==> src/rtl/serial_transmitter.sv <==
// serial_transmitter: buffers parallel bytes in a small FIFO and sends each one
// on a single idle-high line at one bit per clock. Each frame is a 0 start bit,
// then 8 data bits MSB first, then STOP_BITS stop bits of 1.
module serial_transmitter #(
  parameter int DEPTH     = 4,
  parameter int STOP_BITS = 1
) (
  input  logic                       Clock,
  input  logic                       Reset,
  input  logic                       Enable,
  input  logic [7:0]                 WrData,
  input  logic                       WrValid,
  output logic                       WrReady,
  output logic                       Out,
  output logic                       Busy,
  output logic                       Done,
  output logic [$clog2(DEPTH+1)-1:0] Count
);

  localparam int CW = $clog2(DEPTH + 1);
  localparam int AW = $clog2(DEPTH);
  localparam logic [CW-1:0] FullCount = CW'(DEPTH);
  localparam logic [1:0]    LastStop  = 2'(STOP_BITS - 1);

  typedef enum logic [1:0] {IDLE, START, DATA, STOP} state_t;

  state_t        state_q;
  logic [7:0]    shift_q;
  logic [2:0]    bitCnt_q;
  logic [1:0]    stopCnt_q;
  logic          out_q;

  logic [7:0]    mem_q [DEPTH];
  logic [AW-1:0] wrPtr_q;
  logic [AW-1:0] rdPtr_q;
  logic [CW-1:0] count_q;
  logic [CW-1:0] count_d;

  logic          push;
  logic          pop;
  logic          lastStop;

  // Handshake and frame-start decisions, all taken from registered state.
  // A frame can start from IDLE or straight out of the final stop cycle.
  always_comb begin
    lastStop = (state_q == STOP) && (stopCnt_q == LastStop);
    WrReady  = (count_q < FullCount);
    push     = WrValid && WrReady;
    pop      = Enable && (count_q != '0) && ((state_q == IDLE) || lastStop);
  end

  // Occupancy next value; a simultaneous push and pop leaves it unchanged.
  always_comb begin
    count_d = count_q;
    case ({push, pop})
      2'b10:   count_d = count_q + CW'(1);
      2'b01:   count_d = count_q - CW'(1);
      default: count_d = count_q;
    endcase
  end

  // FIFO storage; contents need no reset because the pointers define validity.
  always_ff @(posedge Clock) begin
    if (push) begin
      mem_q[wrPtr_q] <= WrData;
    end
  end

  // FIFO pointers and occupancy; pointers wrap naturally at the power-of-two depth.
  always_ff @(posedge Clock) begin
    if (Reset) begin
      wrPtr_q <= '0;
      rdPtr_q <= '0;
      count_q <= '0;
    end else begin
      if (push) begin
        wrPtr_q <= wrPtr_q + AW'(1);
      end
      if (pop) begin
        rdPtr_q <= rdPtr_q + AW'(1);
      end
      count_q <= count_d;
    end
  end

  // Frame sequencer driving the registered serial line.
  always_ff @(posedge Clock) begin
    if (Reset) begin
      state_q   <= IDLE;
      out_q     <= 1'b1;
      shift_q   <= '0;
      bitCnt_q  <= '0;
      stopCnt_q <= '0;
    end else begin
      case (state_q)
        IDLE: begin
          out_q <= 1'b1;
          if (pop) begin
            shift_q <= mem_q[rdPtr_q];
            out_q   <= 1'b0;
            state_q <= START;
          end
        end
        START: begin
          out_q    <= shift_q[7];
          bitCnt_q <= '0;
          state_q  <= DATA;
        end
        DATA: begin
          if (bitCnt_q == 3'd7) begin
            out_q     <= 1'b1;
            stopCnt_q <= '0;
            state_q   <= STOP;
          end else begin
            shift_q  <= {shift_q[6:0], 1'b0};
            out_q    <= shift_q[6];
            bitCnt_q <= bitCnt_q + 3'd1;
          end
        end
        STOP: begin
          if (lastStop) begin
            if (pop) begin
              shift_q <= mem_q[rdPtr_q];
              out_q   <= 1'b0;
              state_q <= START;
            end else begin
              out_q   <= 1'b1;
              state_q <= IDLE;
            end
          end else begin
            out_q     <= 1'b1;
            stopCnt_q <= stopCnt_q + 2'd1;
          end
        end
        default: begin
          out_q   <= 1'b1;
          state_q <= IDLE;
        end
      endcase
    end
  end

  assign Out   = out_q;
  assign Busy  = (state_q != IDLE);
  assign Done  = lastStop;
  assign Count = count_q;

endmodule

==> config.mk <==
export PLATFORM = ihp-sg13g2
export DESIGN_NAME = serial_transmitter
export DESIGN_NICKNAME = d
export VERILOG_FILES = /design/src/rtl/serial_transmitter.sv
export SDC_FILE = /design/constraint.sdc
export NUM_CORES = 1
export LEC_CHECK = 0
export BUFFER_PORTS_ARGS = -buffer_cell sg13g2_buf_1
export CAP_MARGIN = 30
export CORE_ASPECT_RATIO = 0.6
export CORE_MARGIN = 20
export CORE_UTILIZATION = 35
export CTS_BUF_LIST = sg13g2_buf_8
export DETAILED_ROUTE_END_ITERATION = 12
export GPL_ROUTABILITY_DRIVEN = 0
export MAX_ROUTING_LAYER = Metal4
export SLEW_MARGIN = 15
export SYNTH_ARGS = -nofsm -noshare
export SYNTH_HDL_FRONTEND = slang
export SYNTH_SLANG_ARGS = --single-unit
==> constraint.sdc <==
create_clock -name Clock -period 1.83 [get_ports Clock]
set_clock_uncertainty 0.2 [all_clocks]
set_input_delay 0.366 -clock Clock [delete_from_list [all_inputs] [get_ports Clock]]
set_output_delay 0.366 -clock Clock [all_outputs]
set_load 0.1 [all_outputs]
# Yosys cells after proc, flatten, opt, wreduce, memory -nomap -nowiden
# Memory sizes are Yosys's and may differ from the RTL's. A register that Yosys moved wholly into a read port is not among the register bits.
# Cells that the tools add are included.
[classes] n_addsub=6 shift=0 magnitude_cmp=1 n_eq_ne=11 div_mod_pow=0 n_mul=0 n_mux=23 n_reduce_logical=17 n_bitwise=0
[ops] operator="8-bit two-way mux" count=3
[ops] operator="8-bit case mux with 3 select lines" count=1
[ops] operator="2-bit two-way mux" count=7
[ops] operator="3-bit case mux with 2 select lines" count=2
[ops] operator="2-bit != test (second input constant)" count=5
[ops] operator="3-bit AND reduction" count=3
[ops] operator="2-bit case mux with 4 select lines" count=1
[ops] operator="2-bit nonzero test" count=4
[ops] operator="2-bit by 1-bit adder with 2-bit output (second input constant)" count=3
[ops] operator="3-bit by 1-bit adder with 3-bit output (second input constant)" count=2
[ops] operator="2-bit == test (second input constant)" count=3
[ops] operator="1-bit two-way mux" count=6
[ops] operator="3-bit nonzero test" count=2
[ops] operator="2-bit by 1-bit == test with 1-bit output (second input constant)" count=2
[ops] operator="1-bit logical AND" count=4
[ops] operator="2-bit logical NOT" count=2
[ops] operator="1-bit case mux with 4 select lines" count=1
[ops] operator="2-bit case mux with 2 select lines" count=1
[ops] operator="3-bit == test (second input constant)" count=1
[ops] operator="3-bit less-than comparator (second input constant)" count=1
[ops] operator="3-bit two-way mux" count=1
[ops] operator="3-bit by 1-bit subtractor with 3-bit output (second input constant)" count=1
[ops] operator="2-bit AND reduction" count=1
[ops] operator="1-bit logical OR" count=1
[totals] ff_bits=23 output_inout_bits=7 mem_bits_ro=0 ram_bits=32 in_bits=12 latch_bits=0 memories=1 word_cells=67
[mem_list] name="mem_q" words=4 width=8 rd=1 rd_clocked_by_memory_dff=1 wr=1 line="33" text="logic [7:0] mem_q [DEPTH];"

# Logic depth before layout (Yosys ltp)
# Gate-level depths: netlist (run 1).
[logic_depth] ltp_word=7 mapped_depth=8 mapped_depth_nobuf=5

# Worst setup path before layout (run 1)
# No wires, ideal clock.
[synth_path] kind="reg-to-output" startpoint="reg count_q[2] (netlist: Count[2])" endpoint="out WrReady" path_stages_with_launch=2 required_time_ns=1.264 path_slack_ns=0.280 arrival_time_ns=0.984 n_path_buf=0 path_cell_list="dfrbpq_1 inv_1"
[synth_via] elab_chain_len=1
[synth_lines] element="start, declared" line="36" text="logic [CW-1:0] count_q;"
[synth_lines] element="start signal, assigned" line="82" text="count_q <= count_d;"
[synth_lines] element="3-bit less-than comparator" line="47" text="WrReady = (count_q < FullCount);"
[synth_lines] element="end, declared" line="13" text="output logic WrReady,"
# Every way passes these cells.

# Final worst setup path (run 1)
[layout_path] startpoint="reg state_q[1]" endpoint="out Busy"
[layout_via] elab_chain_len=1
[layout_lines] element="start, declared" line="27" text="state_t state_q;"
[layout_lines] element="start signal, assigned" line="89" text="state_q <= IDLE;"
[layout_lines] element="start signal, assigned" line="101" text="state_q <= START;"
[layout_lines] element="start signal, assigned" line="107" text="state_q <= DATA;"
[layout_lines] element="2-bit nonzero test" line="144" text="assign Busy = (state_q != IDLE);"
[layout_lines] element="end, declared" line="15" text="output logic Busy,"
# Every way passes these cells.

==> metrics, run 1 <==
Setup crit end kind=output pin; Critical Path AT=930 ps; RSZ-0062 raised after global routing=no; setup bufs post-CTS=0; Final Power=4.01 mW; status=finished, violations left; mux cell area share after synthesis=18.0%; total wire length=7420 µm; Max FO, Critical Path=7; Post-Syn Area per Cell=22.0 µm²; Metal3 routed WL=3890 µm; vias in the first global route=1985; Int Pwr=3.15 mW; Hold Path End=shift_q[0]; R2R depth=5; xor/xnor share of the synthesized area=1.77%; diode count=0; routed length on Metal4=37 µm; Congestion Overflow GR=0; Mapped Cells=223; die area=0.0254 mm²; Vias=1766; CORE AREA=0.0133 mm²; required time of the worst setup path=1260 ps; Die Ht=132 µm; VDD IR max=5.81 mV; post-layout util=44.1%; CTS tree=done; fin crit share=81.5%; worst reg2reg path startpoint=state_q[0]; FF-to-FF setup slack=380 ps; P per Cell Area=685 mW/mm²; Via density=5.50; setup TNS=0 ps; simple-gate share of the synthesized area=10.3%; Detailed Place HPWL=5470 µm; Metal2 Wirelength=3490 µm; Worst-Margin Slew=425 ps; hold_buf cts=0; Clock Power Share=26.5%; Skew-Pair Late Insertion Delay=220 ps; Die Span X=193 µm; tap cell count=0; DRC=0; Final Hold Fails=0; hold path startpoint=shift_q[0]; first-pass GRT wire length=12000 µm; clk sinks=57; Worst R2R End=shift_q[4]; antenna viol nets, final=0; switching pwr=0.850 mW; proportion of layout cells with a drive suffix above 1=9.03%; commonest cells after routing, fill and taps aside=57 x dfrbpq_1, 57 x tiehi, 32 x mux2_1; Cell variety after synth=32; CTS HTree Levels=4; post-layout min period=1490 ps; row cnt=23; Starting DRT DRC Count=93; clk buf depth=2; FILL cells=772; fin. max-slew vios=0; Compound-Gate Fraction of Synth Area=9.05%; Finish-stage setup viols=0; worst relative slew slack=83.1%; Root Buffer=buf_8; All-Layer GR Usage=5.94%; failing checks=fanout limit; Starting Density=37.0%; largest family of logic cells by synthesized area=multiplexers; synth warn=1; WHS Path Cells=2; Yosys reg bits=57; initial antenna violation count=0; Port Buffers=18; pins over their fanout limit=1; CTS Buf Count=17; combinational fraction of design power=16.5%; Synth Cell Area=0.00491 mm²; max cap viols=0; worst setup path class=reg -> out; Clk pin slew, worst setup/hold paths=30 ps; Storage cell area=0.00279 mm²; CTS resizes=0; Sw Ratio=21.2%; Seq pwr share=57.0%; Min Hold Slack=103 ps; Multi-input gate area=0.00192 mm²; largest net degree at the start of global routing=17; Fmax achieved=670 MHz; Min-Delay Path Class=reg -> reg; Seq/Total Area, Yosys=56.9%; Final #Nets=328; Avg WL per Cell=23.1 µm; Leak=496 nW; IO Count=19; area growth from synthesis to layout=19.0%; Initial DRT Pass Iterations=4; Worst setup SP type=register
## kinds of logic after synthesis
| logic type | after synthesis |
|---|---|
| DFF | 57 |
| and+or+nand+nor | 54 |
| AOI/OAI and AO/OA | 43 |
| muxes | 40 |
| buffers and inverters | 22 |
| xor gates and xnor gates | 6 |
| other | 1 |
## per-stage QoR
stage          instance area (µm²)  worst slack [ps]  std cells
2_1_floorplan                 5320               280        279
3_3_place_gp                  5410               262        297
3_5_place_dp                  5410               252        297
4_1_cts                       5850               313        321
5_1_grt                       5850               242        321
6_report                      5850               338        321
## registers in the layout (all words and copies together) (netlist names), named ones only
signal / count
shift_q: 8
wrPtr_q: 2
rdPtr_q: 2
stopCnt_q: 2
Out: 1
bitCnt_q: 3
state_q: 2
mem_q: 32
Count: 3
## worst max-delay path, cell delays in order (launching register included)
cell and delay (ps):
dfrbpq_1 240, or2_1 120, buf_1 350
## power by group through the flow
stage / clock, mW / combinational, mW / sequential (mW)
3_3_place_gp: 0 / 0.645 / 2.30
6_report: 1.06 / 0.660 / 2.29
5_1_grt: 1.13 / 0.718 / 2.31
2_1_floorplan: 0 / 0.548 / 2.29
4_1_cts: 1.08 / 0.662 / 2.29
3_5_place_dp: 0 / 0.657 / 2.30
## routing by layer
metal   part of all wire (%)  vias up  global-route usage, %
Metal1                     -      994                      -
Metal2                    47      766                   9.13
Metal3                    52        6                   8.09
Metal4                  0.50        0                      0
Metal5                     0        -                      -
## how the worst max path moves through the flow
| stage | startpoint | to | slack (ps) | depth (start not counted) |
|---|---|---|---|---|
| 4_1_cts | state_q[1] | Busy | 310 | 2 |
| 3_5_place_dp | WrValid | mem_q[2][5] | 250 | 6 |
| 2_1_floorplan | Count[2] | WrReady | 280 | 1 |
| 3_3_place_gp | WrValid | mem_q[2][3] | 260 | 6 |
| 6_report | state_q[1] | Busy | 340 | 2 |
| 5_1_grt | state_q[0] | shift_q[6] | 240 | 5 |
## cell usage after synthesis
library cell	number	share of area, %
or2_1	1	0.18
tiehi	1	0.15
nor2_1	11	1.6
nand2_1	9	1.3
nand3_1	6	1.1
xor2_1	2	0.59
nand4_1	2	0.44
buf_1	8	1.2
dfrbpq_1	57	57
nor2_2	2	0.44
mux2_1	32	12
nand2b_1	8	1.5
buf_4	1	0.30
nand2_2	3	0.66
nand3b_1	1	0.26
xnor2_1	4	1.2
buf_8	2	0.96
a22oi_1	3	0.66
inv_2	1	0.15
nor4_1	2	0.44
nor3_2	2	0.66
nor3_1	2	0.37
nor2b_1	1	0.18
o21ai_1	15	2.8
mux4_1	8	6.2
buf_2	2	0.37
a221oi_1	9	2.7
a21oi_1	16	3.0
nor2b_2	2	0.52
inv_1	8	0.89
and4_1	1	0.30
nand2b_2	1	0.30
## final cells by class
class,instances,area share [%]
multi-input cells,143,32.9
clock inverters,7,0.652
inverters,9,0.869
repair buffers,31,3.88
tie cells,57,7.08
flip-flops and latches,57,47.8
clock buffers,17,6.86
Power figures use the tool's default switching activity.
==> run 2: changes to the inputs <==
==> constraint.sdc (replaced) <==
create_clock -name Clock -period 1.23 [get_ports Clock]
set_clock_uncertainty 0.2 [all_clocks]
set_input_delay 0.246 -clock Clock [delete_from_list [all_inputs] [get_ports Clock]]
set_output_delay 0.246 -clock Clock [all_outputs]
set_load 0.1 [all_outputs]
==> metrics, run 2 (synthesis results as in run 1) <==
status=finished, violations left; failing checks=fanout limit; diode count=0 (unchanged); hold_buf cts=0 (unchanged); fin crit share=99.9%; P per Cell Area=982 mW/mm² (+43%); Max FO, Critical Path=5 (-2); CTS Buf Count=17 (unchanged); Vias=1993 (+13%); Min-Delay Path Class=in -> reg; commonest cells after routing, fill and taps aside=57 x tiehi, 53 x dfrbpq_1, 37 x buf_1; Setup crit end kind=register; Avg WL per Cell=22.3 µm (-3.5%); Critical Path AT=1110 ps (+180 ps); post-layout util=47.8% (+3.7 points); crit path from=state_q[0]; largest register by flop count=mem_q; Finished Layout Cells=359 (+12%); max incr delay on CP=200 ps (-150 ps); clk buf depth=2 (unchanged); pins over their fanout limit=1 (unchanged); slowest CP cell=dfrbpq_2; Fmax achieved=814 MHz; area growth from synthesis to layout=29.0%; Metal4 track demand over resource=0% (unchanged); CTS tree=done; tap cell count=0 (unchanged); Worst-Margin Slew=255 ps (-170 ps); Detailed Place HPWL=5900 µm (+7.7%); Largest register FFs=32 (unchanged); Leak=470 nW (-5.2%); post-layout min period=1230 ps; clk sinks=57 (unchanged); final setup margin=1.42 ps (-336 ps); placed cells=318 (+7.1%); Congestion Overflow GR=0 (unchanged); setup TNS=0 ps (unchanged); All-Layer GR Usage=6.22% (+0.29 points); Placed Area=0.00575 mm² (+6.3%); most common cell after layout, fill and taps aside=tiehi; CORE AREA=0.0133 mm² (unchanged); GRT Metal2 Usage=9.69% (+0.56 points); Final Hold Fails=0 (unchanged); critical path endpoint=shift_q[5]; Min Hold Slack=50.5 ps (-52.8 ps); worst setup path class=reg -> reg; crit path cell chain=buf_1, nor2b_2, buf_2, nand2_2, nand2_2, buf_1, a221oi_1; IO Count=19 (unchanged); DRC=0 (unchanged); VDD IR max=6.30 mV (+8.4%); largest registers=mem_q x32, shift_q x8; worst relative slew slack=89.8% (+6.8 points); Port Buffers=18 (unchanged); Die Span X=193 µm (unchanged); Starting Density=37.0% (unchanged); Root Buffer=buf_8; max cap viols=0 (unchanged); finished layout cell area=0.00634 mm² (+8.4%); Worst R2R End=shift_q[5]; largest net degree at the start of global routing=17 (unchanged); Skew-Pair Late Insertion Delay=220 ps (about the same); Die Ht=132 µm (unchanged); Finish-stage setup viols=0 (unchanged); Clk pin slew, worst setup/hold paths=30 ps (about the same); Via density=5.55 (+0.91%); antenna viol nets, final=0 (unchanged); Worst setup SP type=register; R2R depth=7 (+2); Final #Nets=358 (+9.1%); fin. max-slew vios=0 (unchanged); worst reg2reg path startpoint=state_q[0]; FF-to-FF setup slack=1 ps (-380 ps); initial antenna violation count=0 (unchanged); WHS Path Cells=2 (unchanged); grt peak-use layer=Metal2; required time of the worst setup path=1110 ps (-150 ps); Starting DRT DRC Count=124 (+33%); row cnt=23 (unchanged); first-pass GRT wire length=12900 µm (+6.9%); die area=0.0254 mm² (unchanged); proportion of layout cells with a drive suffix above 1=17.0% (+8.0 points); Final Power=6.22 mW (+55%); Initial DRT Pass Iterations=4 (unchanged); pre-CTS setup slack=-66.6 ps (-319 ps); CTS HTree Levels=4 (unchanged); RSZ-0062 raised after global routing=yes; Metal3 Use GR=8.40% (+0.30 points); vias in the first global route=2131 (+7.4%); total wire length=8010 µm (+8.0%)
## run 2: what timing repair did
item,CTS,global route
setup buffers,1,8
pin swaps,2,3
resized for setup,5,6
endpoints found under the setup margin,14,17
## run 2: worst min path at each step
stage | slack [ps] | from | endpoint
after global placement | 100 | shift_q[0] | shift_q[0]
after CTS | 40 | WrData[6] | mem_q[2][6]
after floorplan | 80 | shift_q[0] | shift_q[0]
after global routing | 50 | WrData[6] | mem_q[2][6]
after detailed placement | 110 | shift_q[1] | shift_q[1]
final | 50 | Reset | state_q[1]
## run 2: final cells by class
| class | count | area [µm²] |
|---|---|---|
| clock buffers | 17 | 401 |
| fillers | 776 | 6930 |
| inverters | 9 | 50.8 |
| tie cells | 57 | 414 |
| multi-input cells | 143 | 1940 |
| clock inverters | 15 | 81.6 |
| flip-flops and latches | 57 | 2800 |
| repair buffers | 61 | 650 |
## run 2: worst max-delay path, delay by kind of cell (launching register included)
family	cells	cell delay, ps
flip-flops	1	200
AND/OR/NAND/NOR	3	210
buffers and inverters	3	340
AO/OA/AOI/OAI	1	130
## run 2: where the power goes
part           total, mW  switching (mW)  internal [mW]
sequential          3.38           0.188           3.19
combinational       1.23           0.575          0.651
clock               1.62           0.582           1.04
total               6.22            1.35           4.88
## run 2: routing by layer
metal,routed length (µm),part of all wire [%],up-vias
Metal5,0,0,-
Metal4,167,2.1,0
Metal3,3920,49,37
Metal2,3920,49,898
Metal1,-,-,1058
